$ cat config.mk
export PLATFORM = asap7
export DESIGN_NAME = seg7_scan_mux
export DESIGN_NICKNAME = d
export VERILOG_FILES = /design/src/rtl/seg7_scan_mux.sv
export SDC_FILE = /design/constraint.sdc
export NUM_CORES = 1
export LEC_CHECK = 0
export BUFFER_PORTS_ARGS = -buffer_cell BUFx2_ASAP7_75t_R
export CAP_MARGIN = 20
export CORE_MARGIN = 3
export CORE_UTILIZATION = 50
export CORNER = BC
export DETAILED_ROUTE_END_ITERATION = 10
export PLACE_DENSITY_LB_ADDON = 0.15
export RECOVER_POWER = 100
export SYNTH_ARGS = -nofsm -noshare
export SYNTH_HDL_FRONTEND = slang
export SYNTH_SLANG_ARGS = --single-unit
$ cat constraint.sdc
# times in ps, capacitances in fF
create_clock -name clk -period 369 [get_ports clk]
set_clock_uncertainty 5 [all_clocks]
set_input_delay 18.45 -clock clk [delete_from_list [all_inputs] [get_ports clk]]
set_output_delay 18.45 -clock clk [all_outputs]
set_load 2 [all_outputs]
$ cat src/rtl/seg7_scan_mux.sv
// Six-digit multiplexed seven-segment driver with per-slot dead-time and a once-per-frame input snapshot.
// Optional leading-zero blanking of the tens digits is enabled by defining SEG7_LZB_EN.
module seg7_scan_mux #(
  parameter int DIV  = 50000,
  parameter int DEAD = 16
) (
  input  logic       clk,
  input  logic       rst,
  input  logic [6:0] seg_a_dez,
  input  logic [6:0] seg_a_uni,
  input  logic [6:0] seg_b_dez,
  input  logic [6:0] seg_b_uni,
  input  logic [6:0] seg_s_dez,
  input  logic [6:0] seg_s_uni,
  input  logic       cout_som,
  input  logic       cout_sub,
  output logic [5:0] an,
  output logic [6:0] seg,
  output logic       dp,
  output logic       frame_tick
);

  localparam int CNT_W = (DIV > 1) ? $clog2(DIV) : 1;
  localparam logic [CNT_W-1:0] CNT_MAX = CNT_W'(DIV - 1);

  typedef enum logic {ST_DEAD, ST_SHOW} state_t;

  // cnt/idx name the scan position that the output registers load on the next edge.
  logic [CNT_W-1:0] cnt;
  logic [2:0]       idx;
  state_t           state;
  state_t           nxt_state;
  logic             in_dead;
  logic             slot_end;
  logic             frame_end;

  logic [6:0] in_code [6];
  logic [6:0] shadow  [6];
  logic       sh_som;
  logic       sh_sub;
  logic [6:0] cur_code;
  logic [6:0] disp_code;
  logic       dp_next;

  if (DEAD == 0) begin : g_no_dead
    assign in_dead = 1'b0;
  end else begin : g_dead
    localparam logic [CNT_W-1:0] DEAD_C = CNT_W'(DEAD);
    assign in_dead = (cnt < DEAD_C);
  end

  assign slot_end  = (cnt == CNT_MAX);
  assign frame_end = slot_end && (idx == 3'd5);
  assign nxt_state = in_dead ? ST_DEAD : ST_SHOW;

  always_comb begin
    in_code[0] = seg_a_dez;
    in_code[1] = seg_a_uni;
    in_code[2] = seg_b_dez;
    in_code[3] = seg_b_uni;
    in_code[4] = seg_s_dez;
    in_code[5] = seg_s_uni;
  end

  always_comb begin
    cur_code = shadow[0];
    case (idx)
      3'd1:    cur_code = shadow[1];
      3'd2:    cur_code = shadow[2];
      3'd3:    cur_code = shadow[3];
      3'd4:    cur_code = shadow[4];
      3'd5:    cur_code = shadow[5];
      default: cur_code = shadow[0];
    endcase
  end

  always_comb begin
    disp_code = cur_code;
`ifdef SEG7_LZB_EN
    // Tens digits sit in the even slots; a lone zero there is blanked.
    if (!idx[0] && cur_code == 7'b1000000)
      disp_code = 7'b1111111;
`endif
  end

  always_comb begin
    dp_next = 1'b1;
    if (idx == 3'd4)
      dp_next = ~sh_som;
    else if (idx == 3'd5)
      dp_next = ~sh_sub;
  end

  always_ff @(posedge clk or posedge rst) begin
    if (rst) begin
      cnt        <= '0;
      idx        <= '0;
      state      <= ST_DEAD;
      an         <= 6'b111111;
      seg        <= 7'b1111111;
      dp         <= 1'b1;
      frame_tick <= 1'b0;
      sh_som     <= 1'b0;
      sh_sub     <= 1'b0;
      for (int i = 0; i < 6; i++)
        shadow[i] <= 7'b1111111;
    end else begin
      cnt <= slot_end ? '0 : cnt + CNT_W'(1);
      if (slot_end)
        idx <= (idx == 3'd5) ? 3'd0 : idx + 3'd1;

      // Anodes move only at a slot start or at the dead-to-show boundary.
      state <= nxt_state;
      if (cnt == '0 || nxt_state != state)
        an <= (nxt_state == ST_DEAD) ? 6'b111111 : ~(6'b000001 << idx);

      seg        <= disp_code;
      dp         <= dp_next;
      frame_tick <= frame_end;

      // The last slot still reads the old shadow; the new frame starts from the fresh one.
      if (frame_end) begin
        sh_som <= cout_som;
        sh_sub <= cout_sub;
        for (int i = 0; i < 6; i++)
          shadow[i] <= in_code[i];
      end
    end
  end

endmodule

==> results of run 1 <==
==> critical path: cells and delay by family (launching register included) <==
family                 cells  cell delay, ps
AOI/OAI and AO/OA          2              37
buffers and inverters      1              51
DFF                        1              58
and+or+nand+nor            2             104
==> power groups by stage <==
stage                     clock [mW]  sequential [mW]  combinational, mW
after global routing           0.191            0.186             0.0483
after global placement             0            0.192             0.0252
after floorplan                    0            0.192             0.0125
after CTS                      0.182            0.186             0.0455
final                          0.181            0.186             0.0456
after detailed placement           0            0.192             0.0253
==> cells by family (layout without fill, tap and decap cells) <==
kind of cell	Yosys count	in the layout
AO/OA/AOI/OAI	135	135
XOR/XNOR	8	8
buffers and inverters	95	239
flip-flops	79	79
other	1	79
AND/OR/NAND/NOR	80	80
==> sequential cells by signal, summed over array words and instances (netlist names) <==
register / cells
frame_tick: 1
cnt: 16
seg: 7
sh_som: 1
dp: 1
state: 1
shadow: 42
sh_sub: 1
idx: 3
an: 6
==> cells in the final DEF, fill, tap and decap left out, types with 2 or more instances in the layout <==
cell type / synthesis / layout
XNOR2x2: 3 / 3
NOR2x1: 10 / 10
AOI21x1: 8 / 8
OAI21x1: 6 / 6
XOR2x2: 5 / 5
AO21x1: 54 / 54
OR4x1: 8 / 8
AO221x1: 5 / 5
BUFx2: 15 / 157
INVx1: 69 / 68
NAND2x1: 11 / 11
TIEHIx1: 1 / 79
AO32x1: 4 / 4
AND5x1: 3 / 3
OR3x1: 14 / 14
AND3x1: 10 / 10
AND4x1: 10 / 10
BUFx4: 0 / 9
OA21x2: 49 / 49
DFFASRHQNx1: 79 / 79
AND2x2: 8 / 8
OA211x2: 4 / 4
OR2x2: 2 / 2
BUFx3: 5 / 3
==> final cells by class <==
class | count | area (µm²)
inverter | 69 | 3.033
multi-input combinational | 223 | 22.96
clock inverter | 1 | 0.07290
clock buffer | 14 | 1.283
tie | 79 | 3.455
tap | 78 | 2.274
fill | 591 | 38.78
timing repair buffer | 155 | 11.34
sequential | 79 | 29.95
==> cell usage after synthesis, types with 2 or more instances <==
cell type / count
XNOR2x2: 3
XOR2x2: 5
OR2x2: 2
BUFx3: 5
AND3x1: 10
AND2x2: 8
DFFASRHQNx1: 79
NOR2x1: 10
OA21x2: 49
INVx1: 69
AND4x1: 10
BUFx6f: 6
AOI21x1: 8
AO221x1: 5
OAI21x1: 6
OA211x2: 4
AO21x1: 54
OR3x1: 14
NAND2x1: 11
AO32x1: 4
OR4x1: 8
AND5x1: 3
BUFx2: 15
==> final timing paths <==
check,to,slack [ps],startpoint
min in group asynchronous,frame_tick,53,rst
max in group asynchronous,shadow[32],173,rst
worst min register to register,an[2],34,an[2]
worst min-delay path,sh_som,2,cout_som
worst max-delay path,shadow[21],82,cnt[0]
worst max register to register,shadow[21],82,cnt[0]
==> stage by stage <==
stage	utilization, %	cells
finish	65.73	698
global route	65.73	698
CTS	65.83	698
detailed placement	58.96	595
global placement	58.96	595
floorplan	-	476
==> repair_timing <==
| item | in CTS | in global routing |
|---|---|---|
| setup buffers | 0 | 0 |
| hold buffers | 88 | 0 |
| hold endpoints to repair | 57 | 0 |
==> layer usage <==
metal | track usage [%] | up-vias | wire length, µm
M6 | 0 | 0 | 0
M2 | 12.89 | 2492 | 502
M1 | - | 1697 | -
M5 | 1.906 | 0 | 56
M3 | 10.38 | 293 | 610
M7 | 0 | - | 0
M4 | 2.263 | 47 | 153
==> flow_summary.toml, run 1 <==
[clock_network]
clk_latency_ps = 47
cts_inserted_buffers = 9
clkTransAtPathRegs_ps = 18
ctsResizeCount = 0
tritoncts = "done"
root_buffer = "BUFx4"
htree_num_levels = 3
clock_sinks = 79
cts_buffer_depth = 2

[synthesis]
synthAdderAreaFrac_pct = 0
syn_avg_cell_area_um2 = 0.1467
ys_types = 33
synth_simple_gate_area_share_pct = 13.24
synth_comb_area_leader = "compound AO/OA/AOI/OAI gates"
yosysTopAreaCell = "DFFASRHQNx1"
yosys_warnings = 1
synthCells = 398
synth-xor-area-share_pct = 2.198
synthTopCellsByArea = "DFFASRHQNx1 51%, OA21x2 8.6%, AO21x1 8.1%"
yosysSeqAreaShare_pct = 51.30
synth-compound-area-share_pct = 23.90
ys_ff_latch = 79
async_reset_ff_share_pct = 100.0
synthFlopType = "DFFASRHQNx1"
synth.top_cell.area_share_pct = 51.30
syn_area_um2 = 58.38

[drt]
vias_per_cell = 6.489
drt_pass1_iterations = 4
wl_per_cell_um = 1.895
drt-initial-drc-count = 181
num_vias = 4529
wl_um = 1323
drc = 0
ant_nets = 0

[sta]
max_freq_mhz = 3483
hold_violations = 0
min_period_over_period_pct = 77.81
fin_crit_ps = 287.1
fin_ws_ps = 81.90
whs_ps = 2.367
setup_viol = 0
rsz0062_at_grt = "false"
fin_setup_tns_ps = 0
slew_viol_final = 38
worstMarginPinSlew_ps = 330.2
max_slew_margin_pct = -3.199

[grt]
grt_start_max_net_pins = 80
grt-ovfl-total = 0
grt_pass1_vias = 4125
grt_use_total_pct = 5.602
grt_pass1_wl_um = 2064

[place]
hpwl_um = 915.6
pre_cts_ws_ps = 104.0
gp_congestion = 0.5419
place_area_um2 = 66.72
portBuffers = 60

[power_and_ir_drop]
netSwitchingPower_mw = 0.1261
power_mw = 0.4128
comb_power_share_pct = 11.1
pwr-share-clk_pct = 43.9
power.share.sequential_pct = 45.1
ir_worst_vdd_uv = 2897
p_per_area_mw_per_mm2 = 5550
sw_frac_of_total_pct = 30.55
p_int_mw = 0.2866
p_leak_nw = 38.42

[worst_setup_path]
critPathMaxStageDelay_ps = 58
start_kind = "register"
end_kind = "register"
cp_max_fo = 30
crit_type = "reg2reg"
crit_chain = "OR4x1 -> NOR3x1 -> BUFx2 -> AO21x1 -> OA21x2"
required_ps = 398
arrival_ps = 316
crit_path_top_delay_cell = "DFFASRHQNx1"
ff2ff_path_depth = 5

[floorplanning]
core_area_um2 = 113.2
dieHeight_um = 16.81
num_io_pins = 61
rows = 39
dieArea_um2 = 282.4
start_util_pct = 51.59
dieWidth_um = 16.81

[layout]
nets = 662
diodes = 0
layout-drive-gt1-share_pct = 39.52
design_area_um2 = 74.37
area_growth_pct = 27.40

[run_status]
violations = "max-capacitance violations, max-slew violations"
status = "finished, violations left"

[hold_path]
whs_path_depth = 4
hp-class = "in2reg"

[flow_run]
max_cap_viol_count = 1
No activity file was read; power rests on OpenSTA's default activity.
==> run 2: changes to the inputs <==
==> constraint.sdc (replaced) <==
# times in ps, capacitances in fF
create_clock -name clk -period 260 [get_ports clk]
set_clock_uncertainty 5 [all_clocks]
set_input_delay 13 -clock clk [delete_from_list [all_inputs] [get_ports clk]]
set_output_delay 13 -clock clk [all_outputs]
set_load 2 [all_outputs]
==> flow_summary.toml, run 2 (same netlist as run 1, synthesis figures left out) <==
[sta]
slew_viol_final = 0
max_slew_margin_pct = 50.43
setup_viol = 0
worstMarginPinSlew_ps = 158.6
hold_violations = 0
fin_crit_ps = 243.1
max_freq_mhz = 4114
min_period_over_period_pct = 93.49
rsz0062_at_grt = "false"
fin_setup_tns_ps = 0

[drt]
route.m3.wl_um = 663
m4WireLength_um = 162
wl_um = 1383
top_layer_used = "M5"
drc = 0
vias_per_cell = 6.256
wl_m2_um = 508
num_vias = 4686
ant_nets = 0
drt_pass1_iterations = 4
wl_per_cell_um = 1.846
drt-initial-drc-count = 131

[grt]
grt_pass1_wl_um = 2227
grt_use_total_pct = 5.972
grt_pass1_vias = 4391
grt-ovfl-total = 0
grt_start_max_net_pins = 47

[hold_path]
hp-class = "in2reg"
min_from = "cout_sub"
whs_path_depth = 5
hold_path_end = "sh_sub"

[layout]
regMostFlops = "shadow"
nets = 713
area_growth_pct = 34.87
multi_input_comb_area_um2 = 22.96
diodes = 0
layout_commonest_cell = "BUFx2"
layout-drive-gt1-share_pct = 43.96
largest_register_ff_count = 42
fillers = 595
reg_top3 = "shadow x42, cnt x16, seg x7"
final_cell_mix = "199 x BUFx2, 79 x DFFASRHQNx1, 79 x TIEHIx1"
seqCellArea_um2 = 29.95

[flow_run]
max_cap_viol_count = 0

[clock_network]
clkTransAtPathRegs_ps = 18
clock_sinks = 79
htree_num_levels = 3
root_buffer = "BUFx4"
cts_buffer_depth = 2
clk_latency_ps = 47
ctsResizeCount = 0
tritoncts = "done"
cts_inserted_buffers = 9

[floorplanning]
dieArea_um2 = 282.4
dieWidth_um = 16.81
rows = 39
start_util_pct = 51.59
core_area_um2 = 113.2
num_io_pins = 61
dieHeight_um = 16.81

[worst_setup_path]
arrival_ps = 282
crit-reg2reg-launch = "cnt[1]"
ff2ff_path_depth = 6
timing.rr.end = "shadow[33]"
rrSetupSlack_ps = 17
crit_start = "cnt[1]"
cp_max_fo = 44
start_kind = "register"
end_kind = "register"
required_ps = 299
crit_type = "reg2reg"

[power_and_ir_drop]
p_per_area_mw_per_mm2 = 8142
power_mw = 0.6410
ir_worst_vdd_uv = 4514
p_leak_nw = 42.95

[run_status]
status = "finished, final reports clean"

[place]
hpwl_um = 926.3
portBuffers = 60
gp_congestion = 0.5545
run 2: changes by cell type in the layout (fill, tap and decap cells not counted), sizes merged:
cell | before | now
INV | 70 | 71
BUF | 169 | 219
run 2: layout make-up:
type                    instances  area share [%]
clock inverters                 2          0.2037
inverters                      69           3.833
well taps                      78           2.889
repair buffers                206           19.43
flip-flops and latches         79           38.04
clock buffers                  13           2.056
multi-input cells             223           29.17
tie cells                      79           4.389
run 2: where the power goes:
| part | internal [mW] | leakage (nW) | switching [mW] |
|---|---|---|---|
| Sequential | 0.264 | 8.16 | 0 |
| Combinational | 0.0345 | 33.4 | 0.0316 |
| Clock | 0.156 | 1.41 | 0.155 |
| Total | 0.454 | 43.0 | 0.187 |
run 2: worst max-delay path: stages (launching register included):
cell and delay (ps):
DFFASRHQNx1 55, OR4x1 53, OR3x1 30, OR3x1 23
BUFx6f 23, OA21x2 26, BUFx2 13
run 2: worst max path at each step:
stage,end,slack [ps]
floorplan,cnt[13],46
global placement,cnt[13],38
detailed placement,cnt[13],34
CTS,shadow[7],22
global route,shadow[16],10
finish,shadow[33],17
run 2: per-stage QoR:
| step | hold slack [ps] | instances | util [%] | area (µm²) | setup WS [ps] |
|---|---|---|---|---|---|
| after floorplan | 12.88 | 476 | - | 61.80 | 46.18 |
| after global placement | 24.45 | 601 | 59.58 | 67.42 | 37.50 |
| after detailed placement | 24.53 | 601 | 59.58 | 67.42 | 34.13 |
| after CTS | -25.21 | 742 | 69.27 | 78.38 | 21.57 |
| after global routing | 6.885 | 749 | 69.58 | 78.73 | 9.651 |
| final | 8.343 | 749 | 69.58 | 78.73 | 16.93 |
run 2: metal layers:
layer,global-route usage [%],vias up
M1,-,1799
M2,13.82,2543
M3,11.33,301
M4,2.291,43
M5,1.710,0
M6,0,0
M7,0,-
run 2: what timing repair did:
action	CTS	global route
hold buffers	126	7
hold endpoints to repair	66	24
setup buffers	0	0
